## src/rtl/axis_frame_fifo.sv

```systemverilog
// ---------------------------------------------------------------------------
// axis_frame_fifo
//   AXI-Stream FIFO that sits behind the 2:1 stream mux. It buffers 8-bit
//   beats with their TLAST marker, back-pressures the mux via s_tready and
//   reports how many complete frames and how many beats it holds.
//
//   Optional feature macro: FRAME_MODE_EN
//     defined   : store-and-forward. Output is held until a whole frame (a
//                 TLAST beat) is buffered, or the FIFO is full (forced release).
//                 Once a released frame starts draining, it streams to TLAST.
//     undefined : cut-through. Output is valid whenever the FIFO is non-empty.
//
// Ports
//   clk, reset                   single clock, synchronous active-high reset
//   s_tdata/s_tvalid/s_tlast     input beat from the mux
//   s_tready                     FIFO can accept a beat
//   m_tdata/m_tvalid/m_tlast     output beat (first-word fall-through)
//   m_tready                     consumer accepts the beat
//   frame_cnt                    stored TLAST beats currently held
//   level                        beats currently held, 0..DEPTH
// ---------------------------------------------------------------------------
module axis_frame_fifo #(
  parameter int unsigned DATA_W = 8,
  parameter int unsigned DEPTH  = 16,
  parameter int unsigned ADDR_W = 4,
  parameter int unsigned CNT_W  = 5
) (
  input  logic              clk,
  input  logic              reset,
  input  logic [DATA_W-1:0] s_tdata,
  input  logic              s_tvalid,
  input  logic              s_tlast,
  output logic              s_tready,
  output logic [DATA_W-1:0] m_tdata,
  output logic              m_tvalid,
  output logic              m_tlast,
  input  logic              m_tready,
  output logic [CNT_W-1:0]  frame_cnt,
  output logic [CNT_W-1:0]  level
);

  localparam int unsigned PTR_W = ADDR_W + 1;

  logic [DATA_W:0]    mem_q [DEPTH];
  logic [PTR_W-1:0]   wr_ptr_q, wr_ptr_d;
  logic [PTR_W-1:0]   rd_ptr_q, rd_ptr_d;
  logic [CNT_W-1:0]   frame_cnt_q, frame_cnt_d;
  logic [PTR_W-1:0]   fill;
  logic [DATA_W:0]    head;
  logic               empty, full, avail, wr_en, rd_en;

`ifdef FRAME_MODE_EN
  typedef enum logic {ST_HOLD, ST_STREAM} state_e;
  state_e state_q, state_d;
`endif

  always_comb begin
    fill  = wr_ptr_q - rd_ptr_q;
    empty = (fill == '0);
    full  = (fill == PTR_W'(DEPTH));
    head  = mem_q[rd_ptr_q[ADDR_W-1:0]];

`ifdef FRAME_MODE_EN
    // ST_STREAM keeps a started frame flowing even after the forced-release
    // full condition goes away, so long frames cannot deadlock.
    avail = !empty && ((frame_cnt_q != '0) || full || (state_q == ST_STREAM));
`else
    avail = !empty;
`endif

    s_tready  = !full && !reset;
    m_tvalid  = avail && !reset;
    m_tdata   = m_tvalid ? head[DATA_W-1:0] : '0;
    m_tlast   = m_tvalid && head[DATA_W];
    frame_cnt = frame_cnt_q;
    level     = CNT_W'(fill);

    wr_en = s_tvalid && s_tready;
    rd_en = m_tvalid && m_tready;

    wr_ptr_d = wr_ptr_q;
    rd_ptr_d = rd_ptr_q;
    if (wr_en) wr_ptr_d = wr_ptr_q + PTR_W'(1);
    if (rd_en) rd_ptr_d = rd_ptr_q + PTR_W'(1);

    frame_cnt_d = frame_cnt_q;
    case ({wr_en && s_tlast, rd_en && m_tlast})
      2'b10:   frame_cnt_d = frame_cnt_q + CNT_W'(1);
      2'b01:   frame_cnt_d = frame_cnt_q - CNT_W'(1);
      default: frame_cnt_d = frame_cnt_q;
    endcase

`ifdef FRAME_MODE_EN
    state_d = state_q;
    if (rd_en) state_d = m_tlast ? ST_HOLD : ST_STREAM;
`endif
  end

  // Storage is deliberately not reset; only the pointers define validity.
  always_ff @(posedge clk) begin
    if (wr_en) mem_q[wr_ptr_q[ADDR_W-1:0]] <= {s_tlast, s_tdata};
  end

  always_ff @(posedge clk) begin
    if (reset) begin
      wr_ptr_q    <= '0;
      rd_ptr_q    <= '0;
      frame_cnt_q <= '0;
`ifdef FRAME_MODE_EN
      state_q     <= ST_HOLD;
`endif
    end else begin
      wr_ptr_q    <= wr_ptr_d;
      rd_ptr_q    <= rd_ptr_d;
      frame_cnt_q <= frame_cnt_d;
`ifdef FRAME_MODE_EN
      state_q     <= state_d;
`endif
    end
  end

endmodule

```

## config.mk

```make
export PLATFORM = asap7
export DESIGN_NAME = axis_frame_fifo
export DESIGN_NICKNAME = d
export VERILOG_FILES = /design/src/rtl/axis_frame_fifo.sv
export SDC_FILE = /design/constraint.sdc
export NUM_CORES = 1
export LEC_CHECK = 0
export ABC_AREA = 1
export BUFFER_PORTS_ARGS = -buffer_cell BUFx4_ASAP7_75t_R
export CAP_MARGIN = 20
export CORE_UTILIZATION = 51
export CORNER = BC
export CTS_CLUSTER_DIAMETER = 5
export DETAILED_ROUTE_END_ITERATION = 8
export PLACE_DENSITY = 0.7
export SLEW_MARGIN = 5
export SYNTH_ARGS = -nofsm -noshare
export SYNTH_HDL_FRONTEND = slang
export SYNTH_SLANG_ARGS = --single-unit
```

## constraint.sdc

```tcl
# times in ps, capacitances in fF
create_clock -name clk -period 820 [get_ports clk]
set_input_delay 123 -clock clk [delete_from_list [all_inputs] [get_ports clk]]
set_output_delay 123 -clock clk [all_outputs]
set_load 1 [all_outputs]
```

==> results.md, run 1 <==
- Fin cells: 1005
- FILL cells: 1143
- Sequential Area: between 40 and 50 µm²
- Post-synthesis cell count: a little under 900
- Rel. slew slack: ~16%
- Synth Flop Type: DFFHQNx1
- Synth cell types: 31
- Pre-CTS WS: between 300 and 400 ps
- PwrDens: ~6600 nW/µm²
- Final #Nets: between 800 and 900
- GRT overflow: 0
- GRT Resource Usage Total: 9.00%
- Largest net degree at the start of global routing: between 70 and 80
- CP Data Required Time: between 600 and 700 ps
- Share of layout cells above drive strength 1: between 20% and 30%
- Synthesized area: around 120 µm²
- 1st-pass router iterations: 3
- Placed Instances: a little under 1000
- Port Buffers: 33
- Dpl cell area: about 120 µm²
- CTS buffer count: 17
- Total setup buffers inserted after CTS: 0
- Area of the multi-input gates: between 60 and 70 µm²
- Post-CTS Hold Fix Bufs: 0
- First-pass GRT wire length: 3420 µm
- FMAX: between 1500 and 2000 MHz
- Largest family of logic cells by synthesized area: compound AO/OA/AOI/OAI gates
- Largest cells by area after synthesis: DFFHQNx1 (40%), AO21x1 (13%), OA21x2 (13%)
- M4 Resource Use GR: just over 2%
- Unrepaired setup endpoints after global routing: false
- Cell taking the most area after synthesis: DFFHQNx1
- Ys Warns: 1
- Arr. time, crit path: between 400 and 500 ps
- Max FO, Critical Path: 73
- # setup viols final: 0
- Synth top cells by count: AO21x1 (170), DFFHQNx1 (163), NAND2x1 (157)
- PnR worst setup slack: 203 ps
- Lkg Pwr: approximately 85 nW
- Hold path startpoint: wr_ptr_q[4]
- Worst Hold Slack: 43.3 ps
- CTS tree: done
- Layout area overhead: 5.31%
- Setup Skew: 4.39 ps
- GR peak layer: M2
- Post-synth top area share: 40.4%
- Post-synthesis adder-cell area fraction: less than 1%
- Row count: 55
- Die W: 17.2 µm
- Detail-routed via count per cell: about 7.4
- GPL Wtd Cong: 0.550
- Top-count cell post-synth: AO21x1
- Seq/Total Area, Yosys: between 40% and 50%
- Crit Path Class: reg2out
- Count of clock tree sinks: around 160
- CTS root buf: BUFx4
- Slew @ Worst Pin: 267 ps
- Antenna viol nets, final: 0
- Die height: between 15 and 20 µm
- Maximum VDD drop: between 2 and 2.5 mV
- Post-Route Setup TNS: 0 ps
- Clock slew at reported path FFs: about 13 ps
- DRC violations left: 0
- Routed length per instance: roughly 2.1 µm
- Worst min-delay path category: reg2reg
- Period utilization: about 75%
- Fin area: roughly 120 µm²
- Synth Register Bits: around 160
- H-tree depth: 4
- DRT Wirelength: about 2200 µm
- DP Wirelength: ~1300 µm
- Max Slew Vio Count: 0
- Xor/xnor share of the synthesized area: 1.54%
- Post-Syn Nets: ~910
- I/O pin count: 34
- Mapped Avg Cell Area: about 0.13 µm²
- Simple-gate share of the synthesized area: 19.8%
- Post_cts resized: 0
- Grt M3 use: roughly a fifth
- Critical path endpoint category: output port
- Routed vias: 7419
- Clk buf depth: 2
- First DRT Iteration DRCs: between 100 and 150
- Initial Util: between 50% and 60%
- Compound-Gate Fraction of Synth Area: about 30%
- # Max-Cap Violations: 0
- Minimum clock period: between 600 and 700 ps
- Clock latency at the later pin of the worst-skew pair: around 63 ps
- Final Hold Fails: 0
- Worst setup SP type: register
- Core Box Area: approximately 220 µm²
- Ant diodes: 0
- Vias in the first global route: about 6700
- M2 usage in global routing: 21.2%
- Async S/R FF share, synth: 0%
- Die area: ~300 µm²
- Status: complete, no violations
-- registers in the layout, summed over array words and instances, names as in the netlist, named ones only --
signal / flops
frame_cnt: 5
rd_ptr_q: 5
wr_ptr_q: 5
mem_q: 144
-- kinds of logic (layout without fill, tap and decap cells) --
| kind of cell | Yosys count | count (layout) |
|---|---|---|
| AOI/OAI and AO/OA | 365 | 365 |
| xor gates and xnor gates | 11 | 11 |
| adders and majority gates | 3 | 3 |
| buffers and inverters | 108 | 112 |
| DFF | 163 | 163 |
| and+or+nand+nor | 241 | 241 |
-- area by class of cell --
cell class / count / area share [%]
timing repair buffer: 35 / 2.86
inverter: 45 / 1.67
clock buffer: 23 / 3.99
tap: 110 / 2.59
multi-input combinational: 620 / 49.5
clock inverter: 9 / 0.942
sequential: 163 / 38.4
-- path summary, 6_finish.rpt --
kind,slack (ps),to,depth (start not counted)
hold / removal,43,wr_ptr_q[4],1
setup / recovery,203,m_tdata[0],7
setup reg to reg,265,frame_cnt[3],14
hold reg to reg,43,wr_ptr_q[4],1
-- layer usage --
layer | part of all wire [%] | wire, µm
M2 | 42 | 916
M3 | 50 | 1090
M4 | 6.2 | 134
M5 | 1.1 | 23
M6 | 0 | 0
M7 | 0 | 0
-- power by group --
part / internal, W / leakage [nW] / switching (W)
Combinational: 0.0000821 / 57.2 / 0.0000682
Sequential: 0.000336 / 21.9 / 0.0000219
Clock: 0.000178 / 5.52 / 0.000129
-- stage by stage --
stage / power (W) / utilization [%]
global placement: 0.000518 / 52.4
global route: 0.000834 / 55.1
floorplan: 0.000492 / -
finish: 0.000816 / 55.1
CTS: 0.000818 / 55.1
detailed placement: 0.000518 / 52.4
-- layout by cell type, fill, tap and decap left out, types with 3 or more instances in the layout --
master / n
OAI21x1: 17
DFFHQNx1: 162
INVx6: 4
AND3x4: 3
AO21x1: 170
INVx1: 38
NOR2x1: 31
BUFx4: 34
NAND2x2: 19
OA211x2: 4
OA21x2: 145
NAND2x1: 157
BUFx10: 16
XOR2x2: 4
AOI21x1: 26
NAND3x1: 6
XOR2x1: 3
XNOR2x2: 4
FAx1: 3
INVx2: 7
AND2x2: 3
AND3x1: 14
-- critical path, cell delays in order, from the launching register on --
cell and delay (ps):
DFFHQNx2 103, INVx2 136, AO21x1 43, AO21x1 16, AO21x1 18, NAND2x1 10
OA211x2 19, BUFx4 18
(Power assumes the default switching activity.)
==> run 2: changes to the inputs <==
- PLACE_DENSITY: 0.7 -> 0.73
- clock period: 820 -> 560 ps (I/O delays scaled with it)
==> results.md, run 2 (synthesis gave the netlist of run 1 again) <==
- Power, Total: 0.00119 W (was 0.000816 W)
- Worst min-delay path category: in2reg (was reg2reg)
- 1st-pass router iterations: 3 (unchanged)
- # Max-Cap Violations: 0 (unchanged)
- Total setup buffers inserted after CTS: 0 (unchanged)
- PwrDens: 9560 nW/µm² (was 6590 nW/µm²)
- Post-CTS Hold Fix Bufs: 0 (unchanged)
- PnR worst setup slack: 106 ps (was 203 ps)
- CTS root buf: BUFx4 (unchanged)
- CP Data Required Time: 476 ps (was 697 ps)
- Max Slew Vio Count: 0 (unchanged)
- DRT Wirelength: 2160 µm (about the same)
- FILL cells: 1208 (was 1143)
- Post-Route Setup TNS: 0 ps (unchanged)
- Rel. slew slack: 48.6% (was 16.4%)
- I/O pin count: 34 (unchanged)
- Antenna viol nets, final: 0 (unchanged)
- Commonest non-fill, non-tap cell in the layout: AO21x1 (unchanged)
- Setup Skew: 3.61 ps (was 4.39 ps)
- Die area: 295 µm² (unchanged)
- Minimum clock period: 454 ps
- Maximum VDD drop: 3.88 mV (was 2.29 mV)
- Status: complete, no violations (unchanged)
- CTS tree: done (unchanged)
- Worst r2r dst: frame_cnt[3] (unchanged)
- Commonest cells after routing, fill and taps aside: AO21x1 (170), DFFHQNx1 (162), NAND2x1 (157) (unchanged)
- Pre-CTS WS: 152 ps (was 307 ps)
- Hold Crit Depth: 2 (was 1)
- Core Util, Final: 55.3% (was 55.1%)
- Slew @ Worst Pin: 164 ps (was 267 ps)
- GRT overflow: 0 (unchanged)
- DP Wirelength: 1350 µm (was 1330 µm)
- Vias in the first global route: 6842 (was 6716)
- Unrepaired setup endpoints after global routing: false (unchanged)
- FMAX: roughly 2200 MHz
- DRC violations left: 0 (unchanged)
- Clk buf depth: 2 (unchanged)
- Port Buffers: 33 (unchanged)
- Largest net degree at the start of global routing: 45 (was 74)
- Routed length per instance: 2.15 µm (about the same)
- Layout area overhead: 5.70% (was 5.31%)
- Routed vias: 7492 (was 7419)
- Crit Path Class: reg2out (unchanged)
- Die height: 17.2 µm (unchanged)
- Max FFs per register: 144 (unchanged)
- Max FO, Critical Path: 31 (was 73)
- Critical path endpoint category: output port (unchanged)
- # setup viols final: 0 (unchanged)
- Dpl cell area: 118 µm² (about the same)
- Reg2reg setup slack: 155 ps (was 265 ps)
- Final #Nets: 903 (was 898)
- Post_cts resized: 0 (unchanged)
- Row count: 55 (unchanged)
- Core Box Area: 225 µm² (unchanged)
- Clock latency at the later pin of the worst-skew pair: 62 ps (was 63 ps)
- Initial Util: 52.4% (unchanged)
- CTS buffer count: 17 (unchanged)
- Ant diodes: 0 (unchanged)
- R2R cell count: 15 (was 14)
- Arr. time, crit path: 370 ps (was 494 ps)
- Hold path startpoint: reset (was wr_ptr_q[4])
- Share of layout cells above drive strength 1: 29.2% (was 28.9%)
- Hold Path End: frame_cnt[0] (was wr_ptr_q[4])
- Die W: 17.2 µm (unchanged)
- Detail-routed via count per cell: 7.43 (was 7.38)
- Fin area: 124 µm² (about the same)
- GPL Wtd Cong: 0.551 (was 0.550)
- Final Hold Fails: 0 (unchanged)
- Count of clock tree sinks: 163 (unchanged)
- GRT Resource Usage Total: 9.04% (was 9.00%)
- H-tree depth: 4 (unchanged)
- Period utilization: just over 80%
- Lkg Pwr: 85.1 nW (was 84.6 nW)
- First-pass GRT wire length: 3460 µm (was 3420 µm)
- First DRT Iteration DRCs: 159 (was 139)
- Clock slew at reported path FFs: 12 ps (was 13 ps)
- Worst setup SP type: register (unchanged)
-- run 2: cell types whose count changed in the layout (fill, tap and decap cells not counted), sizes merged --
cell and change:
BUF +6, INV -4, CKINVDC +1
-- run 2: final cells by class --
| type | count | area [µm²] | share of cell area [%] |
|---|---|---|---|
| multi-input combinational | 620 | 61.3 | 49.3 |
| sequential | 163 | 47.5 | 38.3 |
| clock buffer | 24 | 5.09 | 4.09 |
| timing repair buffer | 40 | 3.98 | 3.20 |
| tap | 110 | 3.21 | 2.58 |
| inverter | 45 | 2.07 | 1.67 |
| clock inverter | 6 | 1.05 | 0.845 |
-- run 2: how the worst max path moves through the flow --
stage	slack (ps)	end	cells after the start	startpoint
floorplan	196	frame_cnt[3]	17	rd_ptr_q[0]
global placement	157	frame_cnt[3]	17	rd_ptr_q[0]
detailed placement	152	frame_cnt[3]	17	rd_ptr_q[0]
CTS	108	m_tdata[5]	9	register
global route	92	m_tdata[5]	8	register
finish	106	m_tdata[0]	8	register
-- run 2: through the flow --
stage / hold slack [ps] / cells
3_5_place_dp: 43.4 / 978
6_report: 41.5 / 1008
4_1_cts: 38.3 / 1008
3_3_place_gp: 42.8 / 978
5_1_grt: 37.2 / 1008
2_1_floorplan: 41.9 / 891
-- run 2: where the power goes --
group / total (W) / switching, W / internal [W] / leakage (nW)
clock: 0.000443 / 0.000178 / 0.000265 / 5.41
sequential: 0.000519 / 0.0000274 / 0.000492 / 21.9
combinational: 0.000226 / 0.000105 / 0.000121 / 57.8
-- run 2: worst max-delay path: stages, from the launching register on --
cell and delay (ps):
DFFHQNx2 79, INVx2 59, BUFx3 43, AO21x1 18, AO21x1 12, AND3x1 19
OAI21x1 9, OA211x2 32, BUFx4 19
-- run 2: per-layer routing --
layer / GRT usage, % / routed length [µm] / up-vias
M7: 0 / 0 / -
M6: 0 / 0 / 0
M5: 1.93 / 32 / 0
M4: 2.10 / 144 / 33
M3: 17.8 / 1060 / 294
M2: 22.2 / 930 / 4203
M1: - / - / 2962
